[src/rtl/demux13_7_sched_pkg.sv]
// Shared constants and encodings for the 13-bit / 7-channel scheduler.
// Module parameters take their defaults from here.
package demux13_7_sched_pkg;

    localparam int WIDTH     = 13;
    localparam int NCH       = 7;
    localparam int SELW      = 3;
    localparam int STALL_MAX = 15;

    // Error and stall counters share one saturating width.
    localparam int                CNT_W   = 8;
    localparam logic [CNT_W-1:0]  CNT_MAX = '1;

    typedef enum logic {
        ST_IDLE = 1'b0,
        ST_HOLD = 1'b1
    } state_e;

    typedef enum logic {
        MODE_RR   = 1'b0,
        MODE_ADDR = 1'b1
    } mode_e;

endpackage

[src/rtl/demux13_7_sched_ptr.sv]
// Mod-NCH wrapping pointer with advance/load controls.
// Also exposes the wrapped successor of an arbitrary channel, used for stall retarget.
module demux_rr_ptr #(
    parameter int NCH  = demux13_7_sched_pkg::NCH,
    parameter int SELW = demux13_7_sched_pkg::SELW
) (
    input  logic            i_clk,
    input  logic            i_rst_n,
    input  logic            i_adv,
    input  logic            i_load,
    input  logic [SELW-1:0] i_load_val,
    input  logic [SELW-1:0] i_cur,
    output logic [SELW-1:0] o_ptr,
    output logic [SELW-1:0] o_ptr_inc,
    output logic [SELW-1:0] o_cur_inc
);

    logic [SELW-1:0] r_ptr;

    function automatic logic [SELW-1:0] f_wrap_inc(input logic [SELW-1:0] v);
        return (v == SELW'(NCH - 1)) ? '0 : v + SELW'(1);
    endfunction

    assign o_ptr     = r_ptr;
    assign o_ptr_inc = f_wrap_inc(r_ptr);
    assign o_cur_inc = f_wrap_inc(i_cur);

    // A load (retarget) and an advance (delivery) never coincide; load wins anyway.
    always_ff @(posedge i_clk) begin
        if (!i_rst_n) begin
            r_ptr <= '0;
        end else if (i_load) begin
            r_ptr <= i_load_val;
        end else if (i_adv) begin
            r_ptr <= o_ptr_inc;
        end
    end

endmodule

[src/rtl/demux13_7_sched.sv]
// Valid/ready scheduler: holds one word and presents it to one of NCH channels,
// chosen round-robin or by a per-word destination, with stall retargeting in round-robin.
module demux13_7_sched #(
    parameter int WIDTH     = demux13_7_sched_pkg::WIDTH,
    parameter int NCH       = demux13_7_sched_pkg::NCH,
    parameter int SELW      = demux13_7_sched_pkg::SELW,
    parameter int STALL_MAX = demux13_7_sched_pkg::STALL_MAX
) (
    input  logic             i_clk,
    input  logic             i_rst_n,
    input  logic             i_in_valid,
    output logic             o_in_ready,
    input  logic [WIDTH-1:0] i_in_data,
    input  logic [SELW-1:0]  i_in_dest,
    input  logic             i_mode,
    output logic [WIDTH-1:0] o_out_data,
    output logic [SELW-1:0]  o_select,
    output logic [NCH-1:0]   o_out_valid,
    input  logic [NCH-1:0]   i_out_ready,
    output logic [7:0]       o_err_cnt
);

    import demux13_7_sched_pkg::*;

    state_e             r_state;
    state_e             w_state_nxt;
    logic [WIDTH-1:0]   r_out_data;
    logic [SELW-1:0]    r_select;
    mode_e              r_held_mode;
    logic [CNT_W-1:0]   r_stall_cnt;
    logic [CNT_W-1:0]   r_err_cnt;

    logic               w_hold;
    logic               w_fire;
    logic               w_in_ready;
    logic               w_accept;
    mode_e              w_mode_in;
    logic               w_illegal;
    logic               w_load;
    logic               w_rr_adv;
    logic               w_stalled;
    logic               w_retarget;
    logic [SELW-1:0]    w_ptr;
    logic [SELW-1:0]    w_ptr_inc;
    logic [SELW-1:0]    w_sel_inc;
    logic [SELW-1:0]    w_rr_target;
    logic [SELW-1:0]    w_target;

    assign w_hold     = (r_state == ST_HOLD);
    assign w_fire     = w_hold & i_out_ready[r_select];
    assign w_in_ready = i_rst_n & (~w_hold | w_fire);
    assign w_accept   = i_in_valid & w_in_ready;
    assign w_mode_in  = mode_e'(i_mode);

    // Illegal destinations are consumed and counted but never loaded.
    assign w_illegal  = (w_mode_in == MODE_ADDR) &
                        ({1'b0, i_in_dest} >= (SELW+1)'(NCH));
    assign w_load     = w_accept & ~w_illegal;

    assign w_rr_adv   = w_fire & (r_held_mode == MODE_RR);
    assign w_stalled  = w_hold & ~w_fire;

    // Retarget on the edge that ends the STALL_MAX-th cycle spent on one channel.
    assign w_retarget = w_stalled & (r_held_mode == MODE_RR) &
                        (r_stall_cnt == CNT_W'(STALL_MAX - 1));

    // A delivery in the same cycle as an accept hands the new word the advanced pointer.
    assign w_rr_target = w_rr_adv ? w_ptr_inc : w_ptr;
    assign w_target    = (w_mode_in == MODE_ADDR) ? i_in_dest : w_rr_target;

    demux_rr_ptr #(
        .NCH  (NCH),
        .SELW (SELW)
    ) u_ptr (
        .i_clk      (i_clk),
        .i_rst_n    (i_rst_n),
        .i_adv      (w_rr_adv),
        .i_load     (w_retarget),
        .i_load_val (w_sel_inc),
        .i_cur      (r_select),
        .o_ptr      (w_ptr),
        .o_ptr_inc  (w_ptr_inc),
        .o_cur_inc  (w_sel_inc)
    );

    always_ff @(posedge i_clk) begin
        if (!i_rst_n) begin
            r_state <= ST_IDLE;
        end else begin
            r_state <= w_state_nxt;
        end
    end

    always_comb begin
        w_state_nxt = r_state;
        case (r_state)
            ST_IDLE: if (w_load)            w_state_nxt = ST_HOLD;
            ST_HOLD: if (w_fire && !w_load) w_state_nxt = ST_IDLE;
            default:                        w_state_nxt = ST_IDLE;
        endcase
    end

    always_ff @(posedge i_clk) begin
        if (!i_rst_n) begin
            r_out_data  <= '0;
            r_select    <= '0;
            r_held_mode <= MODE_RR;
            r_stall_cnt <= '0;
        end else if (w_load) begin
            r_out_data  <= i_in_data;
            r_select    <= w_target;
            r_held_mode <= w_mode_in;
            r_stall_cnt <= '0;
        end else if (w_retarget) begin
            r_select    <= w_sel_inc;
            r_stall_cnt <= '0;
        end else if (w_stalled && r_stall_cnt != CNT_MAX) begin
            r_stall_cnt <= r_stall_cnt + CNT_W'(1);
        end
    end

    always_ff @(posedge i_clk) begin
        if (!i_rst_n) begin
            r_err_cnt <= '0;
        end else if (w_accept && w_illegal && r_err_cnt != CNT_MAX) begin
            r_err_cnt <= r_err_cnt + CNT_W'(1);
        end
    end

    assign o_in_ready  = w_in_ready;
    assign o_out_data  = r_out_data;
    assign o_select    = r_select;
    assign o_out_valid = w_hold ? (NCH'(1) << r_select) : '0;
    assign o_err_cnt   = r_err_cnt;

    a_valid_onehot: assert property (@(posedge i_clk) disable iff (!i_rst_n)
        $onehot0(o_out_valid));
    a_select_legal: assert property (@(posedge i_clk) disable iff (!i_rst_n)
        ({1'b0, r_select} < (SELW+1)'(NCH)));

endmodule

[config.mk]
export PLATFORM = ihp-sg13g2
export DESIGN_NAME = demux13_7_sched
export DESIGN_NICKNAME = d
export VERILOG_FILES = /design/src/rtl/demux13_7_sched_pkg.sv /design/src/rtl/demux13_7_sched_ptr.sv /design/src/rtl/demux13_7_sched.sv
export SDC_FILE = /design/constraint.sdc
export NUM_CORES = 1
export LEC_CHECK = 0
export BUFFER_PORTS_ARGS = -buffer_cell sg13g2_buf_2
export CAP_MARGIN = 40
export CORE_AREA = 20 20 114 117
export CTS_CLUSTER_DIAMETER = 30
export DETAILED_ROUTE_END_ITERATION = 6
export DIE_AREA = 0 0 134 137
export PLACE_DENSITY = 0.66
export SYNTH_ARGS = -nofsm -noshare
export SYNTH_HDL_FRONTEND = slang
export SYNTH_HIERARCHICAL = 1
export SYNTH_SLANG_ARGS = --single-unit
[constraint.sdc]
create_clock -name i_clk -period 1.95 [get_ports i_clk]
set_input_delay 0.195 -clock i_clk [delete_from_list [all_inputs] [get_ports i_clk]]
set_output_delay 0.195 -clock i_clk [all_outputs]
set_load 0.01 [all_outputs]
==> flow_metrics.py, run 1 <==
metrics = {
    "run_status": {
        "status": "complete, no violations",
    },
    "critical_path": {
        "worst-path-buf-inv": 2,
        "critical_path_required_ns": 1.75,
        "worstSetupStartpointType": "flip-flop",
        "worst-setup-path-type": "reg2out",
        "slowest_stage": "mux4_1",
        "max_stage_delay_ns": 0.26,
        "worstPathMaxFanout": 6,
        "cp_cell_sequence": "mux2_1 > mux4_1 > nor2b_1 > buf_1 > nor2_1 > buf_2",
        "worstPathArrival_ns": 1.52,
        "cp_top_family": "multiplexers",
        "endpoint_kind": "output port",
    },
    "global_routing": {
        "overflow": 0,
        "grt_pass1_wl_um": 11700,
        "grt_pass1_vias": 1899,
        "grt_usage_pct": 5.82,
        "grt_max_degree": 9,
        "grt_antenna_before_repair": 0,
    },
    "synth": {
        "synth_simple_gate_area_share_pct": 26.7,
        "synth_comb_area_leader": "simple AND/OR/NAND/NOR gates",
        "ys_seq_area_share_pct": 46.7,
        "syn_area_um2": 3880,
        "ys_types": 32,
        "yosys.area_share.xor_xnor_pct": 3.74,
        "synth_warnings": 4,
        "synth_compound_area_share_pct": 7.01,
        "synthTopCellsByArea": "dfrbpq_1, mux2_1, nor2_1",
        "synth.largest_area_cell": "dfrbpq_1",
        "yosysTopAreaCellShare_pct": 46.7,
        "syn_area_per_cell_um2": 16.9,
        "synthMuxAreaShare_pct": 11.8,
        "syn_inst": 230,
        "ys_seq_elements": 37,
    },
    "route": {
        "route.metal3.wl_um": 3260,
        "wl_metal4_um": 28,
        "drc_errors": 0,
        "wire_per_inst_um": 21.5,
        "wirelength_um": 7350,
        "top_layer": "Metal4",
        "drt-pass1-iter-count": 4,
        "wirelength_metal2_um": 4060,
        "ant_nets": 0,
        "vias_per_cell": 5.26,
        "dr.first_iter.drc_count": 83,
        "dr_total_vias": 1800,
    },
    "clocking": {
        "tritoncts": "done",
        "htreeDepth": 3,
        "cts_made_buffers": 9,
        "clock_latency_ns": 0.23,
        "cts_sinks": 37,
        "clkSlewWorstSetupHoldPaths_ns": 0.04,
        "post_cts.repair.setup_buffers": 0,
        "ctsHoldBuffers": 0,
        "clockBufferDepth": 2,
        "cts_root_buffer": "buf_4",
        "post_cts_resize_count": 0,
    },
    "layout": {
        "antenna_cells": 0,
        "layout_commonest_cell": "buf_2",
        "layout-drive-gt1-share_pct": 21.3,
        "final_cell_mix": "buf_2, dfrbpq_1, tiehi",
        "fillers": 479,
        "area_growth_pct": 24.4,
        "fin_nets": 368,
    },
    "sta": {
        "drv_fanout": 0,
        "fin_skew_ns": 0.00346,
        "worst_pin_slew_ns": 0.273,
        "drv_slew": 0,
        "min_period_ns": 1.71,
        "fin_setup_tns_ns": 0,
        "fin_crit_sh_pct": 87.9,
        "setup_viol": 0,
        "rsz0062_at_grt": "no",
        "relSlewSlack_pct": 89.1,
        "hold_violations": 0,
        "fmax_mhz": 583,
    },
    "placed_design": {
        "post-dp-hpwl_um": 5850,
        "gp_congestion": 0.517,
        "port_buffers": 58,
    },
    "power_and_ir_drop": {
        "irDropWorstVdd_mv": 1.63,
        "power.total_mw": 1.57,
        "power_leakage_nw": 249,
        "p_per_area_nw_per_um2": 326,
    },
    "die": {
        "io_pins": 59,
        "core_um2": 8490,
        "num_rows": 24,
        "die_area_um2": 18400,
        "die_h_um": 137,
        "initial_core_util_pct": 45.7,
        "die_w_um": 134,
        "nWellTaps": 0,
    },
    "min_path": {
        "hold_class": "in2reg",
    },
    "run": {
        "maxCapViolations": 0,
    },
}
[where the power goes]
group | switching, mW | internal (mW) | total [mW]
clock network | 0.179 | 0.174 | 0.353
logic | 0.0754 | 0.0783 | 0.154
registers | 0.0125 | 1.05 | 1.07
[worst paths after layout]
path                             from                          to  slack, ns  depth (start not counted)
max          o_select[1]$_SDFFE_PN0P_                  o_in_ready       0.24                          6
min                      i_in_data[7]  o_out_data[7]$_SDFFE_PN0P_       0.23                          3
max reg2reg  o_select[1]$_SDFFE_PN0P_  o_out_data[1]$_SDFFE_PN0P_       0.36                          7
min reg2reg  r_held_mode$_SDFFE_PN0P_    r_held_mode$_SDFFE_PN0P_       0.29                          2
[cells in the mapped netlist (all sizes together)]
cell type	count
and3	7
nand2	13
a21oi	9
nand2b	14
xor2	1
a22oi	2
nand4	3
nor3	12
nor2	24
mux2	23
a21o	4
xnor2	9
and2	16
nor4	2
inv	11
nand3	8
dfrbpq	37
buf	7
nand3b	1
o21ai	13
mux4	1
tiehi	2
nor2b	7
and4	4
[per-layer routing]
layer	vias to the layer above	global-route usage (%)
Metal5	-	0
Metal4	0	0
Metal3	11	9.05
Metal2	785	14.9
Metal1	1004	-
[tightest hold or removal path, delay by kind of cell]
kind                   cells  cell delay [ns]
buffers and inverters      1             0.06
AND/OR/NAND/NOR            1             0.07
multiplexers               1             0.10
[flip-flops by register name, indices dropped and copies added (netlist names)]
signal / count
o_out_data: 13
o_err_cnt: 8
r_stall_cnt: 8
o_select: 3
u_ptr/o_ptr: 3
r_held_mode: 1
r_state: 1
[per-stage QoR]
stage          hold slack (ns)  cells  setup WS [ns]  util, %  instance area, um^2
2_1_floorplan            0.266    265          0.533        -                 4130
3_3_place_gp             0.281    330          0.434     55.1                 4680
3_5_place_dp             0.285    330          0.375     55.1                 4680
4_1_cts                  0.216    342          0.211     56.8                 4820
5_1_grt                  0.204    342         0.0999     56.8                 4820
6_report                 0.227    342          0.236     56.8                 4820
[cell families after synthesis]
logic type	Yosys count
and+or+nand+nor	111
other	2
buffers and inverters	18
muxes	24
DFF	37
AOI/OAI and AO/OA	28
xor gates and xnor gates	10
[layout make-up]
cell class / instances / area [um^2] / share of cell area, %
Multi-Input combinational cell: 173 / 1910 / 39.6
Sequential cell: 37 / 1810 / 37.6
Tie cell: 37 / 269 / 5.57
Timing Repair Buffer: 72 / 628 / 13.0
Clock inverter: 3 / 16.3 / 0.338
Inverter: 11 / 59.9 / 1.24
Clock buffer: 9 / 131 / 2.71
Note: power is estimated with default switching activity, not from simulation.
==> inputs of run 2 (changes only) <==
Settings changed: CTS_BUF_LIST set to sg13g2_buf_2.
==> run 2 against run 1 <==
Register-to-register slack about the same; final area fell by 1.0%; cell count unchanged; power is 6.0% lower; combinational power about the same; sequential share of layout area is 0.39 points higher; wire length down 0.91%; sequential power about the same; via count down 0.72%; critical path type unchanged; largest cell class unchanged; largest power group unchanged.
==> flow_metrics.py, run 2 (synthesis results as in run 1) <==
metrics = {
    "global_routing": {
        "grt_usage_pct": 5.68,
        "grt_antenna_before_repair": 0,
        "grt_use_metal2_pct": 14.5,
        "grt_max_degree": 9,
        "busiest_layer": "Metal2",
        "grt_pass1_wl_um": 11600,
        "metal4_usage_pct": 0,
        "metal3_usage_pct": 8.84,
        "overflow": 0,
        "grt_pass1_vias": 1906,
    },
    "layout": {
        "fillers": 494,
        "largest_register_ffs": 13,
        "antenna_cells": 0,
        "layout_commonest_cell": "buf_2",
        "final_cell_mix": "buf_2, dfrbpq_1, tiehi",
        "final_area_um2": 4780,
        "layout-drive-gt1-share_pct": 21.3,
        "fin_nets": 368,
        "area_growth_pct": 23.1,
    },
    "critical_path": {
        "worst-setup-path-type": "reg2out",
        "reg2regPathDepth": 7,
        "critical_path_required_ns": 1.75,
        "worstPathMaxFanout": 6,
        "cp_top_family": "multiplexers",
        "crit_cells": 6,
        "slowest_stage": "mux4_1",
        "worstPathArrival_ns": 1.55,
        "worst-path-buf-inv": 2,
        "worstSetupStartpointType": "flip-flop",
        "endpoint_kind": "output port",
        "max_stage_delay_ns": 0.26,
        "cp_cell_sequence": "mux2_1 > mux4_1 > nor2b_1 > buf_1 > nor2_1 > buf_2",
    },
    "placed_design": {
        "post-dp-hpwl_um": 5850,
        "gp_congestion": 0.517,
        "dpl_worst_slack_ns": 0.375,
        "port_buffers": 58,
        "dpl_cell_area_um2": 4680,
    },
    "die": {
        "die_area_um2": 18400,
        "die_h_um": 137,
        "io_pins": 59,
        "core_um2": 8490,
        "num_rows": 24,
        "initial_core_util_pct": 45.7,
        "die_w_um": 134,
        "nWellTaps": 0,
    },
    "min_path": {
        "hold_class": "in2reg",
        "holdPathStages": 3,
    },
    "clocking": {
        "post_cts_resize_count": 0,
        "clockBufferDepth": 2,
        "cts_made_buffers": 9,
        "clock_latency_ns": 0.24,
        "clkSlewWorstSetupHoldPaths_ns": 0.06,
        "post_cts.repair.setup_buffers": 0,
        "ctsHoldBuffers": 0,
        "tritoncts": "done",
        "htreeDepth": 3,
        "cts_sinks": 37,
        "cts_root_buffer": "buf_2",
    },
    "sta": {
        "worst_pin_slew_ns": 0.281,
        "rsz0062_at_grt": "no",
        "drv_fanout": 0,
        "hold_violations": 0,
        "fin_skew_ns": 0.00783,
        "min_period_ns": 1.74,
        "setup_ws_ns": 0.208,
        "drv_slew": 0,
        "fin_crit_sh_pct": 89.3,
        "setup_viol": 0,
        "fin_setup_tns_ns": 0,
        "relSlewSlack_pct": 88.8,
        "fmax_mhz": 574,
    },
    "run_status": {
        "status": "complete, no violations",
    },
    "route": {
        "vias_per_cell": 5.23,
        "dr_total_vias": 1787,
        "ant_nets": 0,
        "drt-pass1-iter-count": 4,
        "wirelength_um": 7280,
        "wire_per_inst_um": 21.3,
        "drc_errors": 0,
        "dr.first_iter.drc_count": 92,
    },
    "power_and_ir_drop": {
        "power.total_mw": 1.48,
        "p_per_area_nw_per_um2": 309,
        "power_leakage_nw": 249,
        "irDropWorstVdd_mv": 1.62,
    },
    "run": {
        "maxCapViolations": 0,
    },
}
-- run 2: power breakdown --
group,switching [mW],internal [mW]
sequential,0.0124,1.05
clock,0.168,0.0955
combinational,0.0750,0.0783
-- run 2: routing by layer --
layer	routed length, um	vias to the layer above	part of all wire [%]
Metal4	43	0	0.59
Metal3	3250	12	45
Metal5	0	-	0
Metal2	3990	773	55
Metal1	-	1002	-
-- run 2: through the flow --
step	hold WS, ns	std cells	util, %
3_3_place_gp	0.281	330	55.1
6_report	0.207	342	56.2
5_1_grt	0.179	342	56.2
2_1_floorplan	0.266	265	-
4_1_cts	0.196	342	56.2
3_5_place_dp	0.285	330	55.1
-- run 2: worst min-delay path, stage by stage --
cell,delay [ns]
buf_2,0.06
mux2_1,0.10
and2_1,0.07
-- run 2: cell type report --
| cell class | count | area [um^2] | share of cell area [%] |
|---|---|---|---|
| tie cells | 37 | 269 | 5.62 |
| flip-flops and latches | 37 | 1810 | 38.0 |
| clock buffers | 9 | 81.6 | 1.71 |
| repair buffers | 72 | 628 | 13.1 |
| clock inverters | 3 | 16.3 | 0.342 |
| multi-input cells | 173 | 1910 | 40.0 |
| inverters | 11 | 59.9 | 1.25 |
-- run 2: worst paths after layout --
check                            from                    endpoint  slack [ns]
max          o_select[1]$_SDFFE_PN0P_                  o_in_ready        0.21
min                      i_in_data[7]  o_out_data[7]$_SDFFE_PN0P_        0.21
max reg2reg  o_select[1]$_SDFFE_PN0P_  o_out_data[1]$_SDFFE_PN0P_        0.36
min reg2reg  r_held_mode$_SDFFE_PN0P_    r_held_mode$_SDFFE_PN0P_        0.30
==> inputs of run 3 (changes only) <==
Settings changed: CELL_PAD_IN_SITES_DETAIL_PLACEMENT set to 2, CELL_PAD_IN_SITES_GLOBAL_PLACEMENT set to 2, CORE_AREA 20 20 114 117 to 20 20 125 128, DIE_AREA 0 0 134 137 to 0 0 145 148, PLACE_DENSITY 0.66 to 0.79.
==> run 3 against run 2 <==
Clock skew grew 0.0056 ns; clock-buffer cell count is the same; via count increased by 2.1%; critical endpoint unchanged; die area up 17%; clock power increased by 4%.
==> flow_metrics.py, run 3 (synthesis results as in run 1) <==
metrics = {
    "run_status": {
        "status": "complete, no violations",
    },
    "layout": {
        "layout_commonest_cell": "buf_2",
        "multi_input_area_um2": 1910,
        "regArea_um2": 1810,
        "largest_register_ffs": 13,
        "antenna_cells": 0,
        "fillers": 733,
        "final_cell_mix": "buf_2, dfrbpq_1, tiehi",
        "area_growth_pct": 23.1,
        "fin_nets": 368,
        "layout-drive-gt1-share_pct": 21.3,
    },
    "critical_path": {
        "worst-setup-path-type": "reg2out",
        "worstPathArrival_ns": 1.56,
        "endpoint_kind": "output port",
        "r2r_start": "o_select[1]$_SDFFE_PN0P_",
        "cp_cell_sequence": "mux2_1 > mux4_1 > nor2b_1 > buf_1 > nor2_1 > buf_2",
        "critical_path_required_ns": 1.75,
        "slowest_stage": "nor2b_1",
        "worstSetupStartpointType": "flip-flop",
        "max_stage_delay_ns": 0.27,
        "crit_start": "o_select[1]$_SDFFE_PN0P_",
        "worstPathMaxFanout": 7,
    },
    "route": {
        "ant_nets": 0,
        "vias_per_cell": 5.33,
        "drt-pass1-iter-count": 4,
        "dr.first_iter.drc_count": 46,
        "drc_errors": 0,
        "dr_total_vias": 1824,
        "wirelength_um": 8670,
        "wire_per_inst_um": 25.4,
    },
    "clocking": {
        "cts_root_buffer": "buf_2",
        "htreeDepth": 3,
        "cts_sinks": 37,
        "ctsHoldBuffers": 0,
        "clockBufferDepth": 2,
        "post_cts.repair.setup_buffers": 0,
        "clkSlewWorstSetupHoldPaths_ns": 0.07,
        "post_cts_resize_count": 0,
        "cts_made_buffers": 9,
        "clock_latency_ns": 0.25,
        "tritoncts": "done",
    },
    "power_and_ir_drop": {
        "p_switching_uw": 271,
        "p_int_mw": 1.22,
        "swShare_pct": 18.2,
        "p_seq_share_pct": 71.0,
        "power_leakage_nw": 376,
        "clockPowerShare_pct": 18.4,
        "pwr-share-comb_pct": 10.6,
        "p_per_area_nw_per_um2": 313,
        "irDropWorstVdd_mv": 2.17,
    },
    "sta": {
        "setup_viol": 0,
        "fmax_mhz": 569,
        "relSlewSlack_pct": 88.3,
        "fin_crit_sh_pct": 90.2,
        "worst_pin_slew_ns": 0.292,
        "min_period_ns": 1.76,
        "drv_fanout": 0,
        "hold_violations": 0,
        "rsz0062_at_grt": "no",
        "setup_ws_ns": 0.191,
        "fin_skew_ns": 0.0135,
        "fin_setup_tns_ns": 0,
        "drv_slew": 0,
    },
    "global_routing": {
        "grt_antenna_before_repair": 0,
        "overflow": 0,
        "grt_max_degree": 9,
        "grt_usage_pct": 5.72,
        "grt_pass1_vias": 2066,
        "grt_pass1_wl_um": 13700,
    },
    "placed_design": {
        "post-dp-hpwl_um": 7070,
        "port_buffers": 58,
        "dpl_worst_slack_ns": 0.418,
        "gp_congestion": 0.564,
    },
    "min_path": {
        "worstHoldStart": "i_in_data[10]",
        "hold_class": "in2reg",
    },
    "die": {
        "die_h_um": 148,
        "io_pins": 59,
        "num_rows": 27,
        "die_w_um": 145,
        "core_um2": 10700,
        "die_area_um2": 21500,
        "nWellTaps": 0,
        "initial_core_util_pct": 36.3,
    },
    "run": {
        "maxCapViolations": 0,
    },
}
run 3: cell counts in the layout (fill, tap and decap cells not counted):
Identical to the previous run, type by type.
run 3: through the flow:
step	instances	hold WS (ns)	instance area [um^2]	utilization [%]	total power [mW]
3_3_place_gp	330	0.280	4680	43.8	1.23
6_report	342	0.207	4780	44.7	1.49
5_1_grt	342	0.175	4780	44.7	1.55
3_5_place_dp	330	0.284	4680	43.8	1.24
2_1_floorplan	265	0.266	4130	-	1.18
4_1_cts	342	0.184	4780	44.7	1.51
run 3: worst paths after layout:
kind	depth (start not counted)	endpoint	slack [ns]
max reg2reg	7	o_out_data[6]$_SDFFE_PN0P_	0.40
min	3	o_out_data[10]$_SDFFE_PN0P_	0.21
min reg2reg	2	r_held_mode$_SDFFE_PN0P_	0.30
max	6	o_in_ready	0.19
run 3: cell type report:
class,count,area share [%]
clock buffers,9,1.71
tie cells,37,5.62
clock inverters,3,0.342
flip-flops and latches,37,38.0
multi-input cells,173,40.0
inverters,11,1.25
repair buffers,72,13.1
run 3: critical path: cells and delay by family (launching register included):
kind | cells | cell delay (ns)
DFF | 1 | 0.26
buffers and inverters | 2 | 0.28
muxes | 2 | 0.45
and+or+nand+nor | 2 | 0.32
run 3: power groups by stage:
| stage | Sequential [mW] | Clock, mW | Combinational, mW |
|---|---|---|---|
| after floorplan | 1.08 | 0 | 0.0947 |
| after global placement | 1.08 | 0 | 0.156 |
| after detailed placement | 1.08 | 0 | 0.159 |
| after CTS | 1.06 | 0.289 | 0.160 |
| after global routing | 1.06 | 0.313 | 0.176 |
| final | 1.06 | 0.275 | 0.158 |
run 3: routing by layer:
| layer | vias to the layer above | global-route usage [%] | part of all wire (%) | wire length [um] |
|---|---|---|---|---|
| Metal4 | 0 | 0 | 1.0 | 90 |
| Metal3 | 11 | 8.27 | 41 | 3510 |
| Metal5 | - | 0 | 0 | 0 |
| Metal2 | 814 | 15.6 | 58 | 5070 |
| Metal1 | 999 | - | - | - |
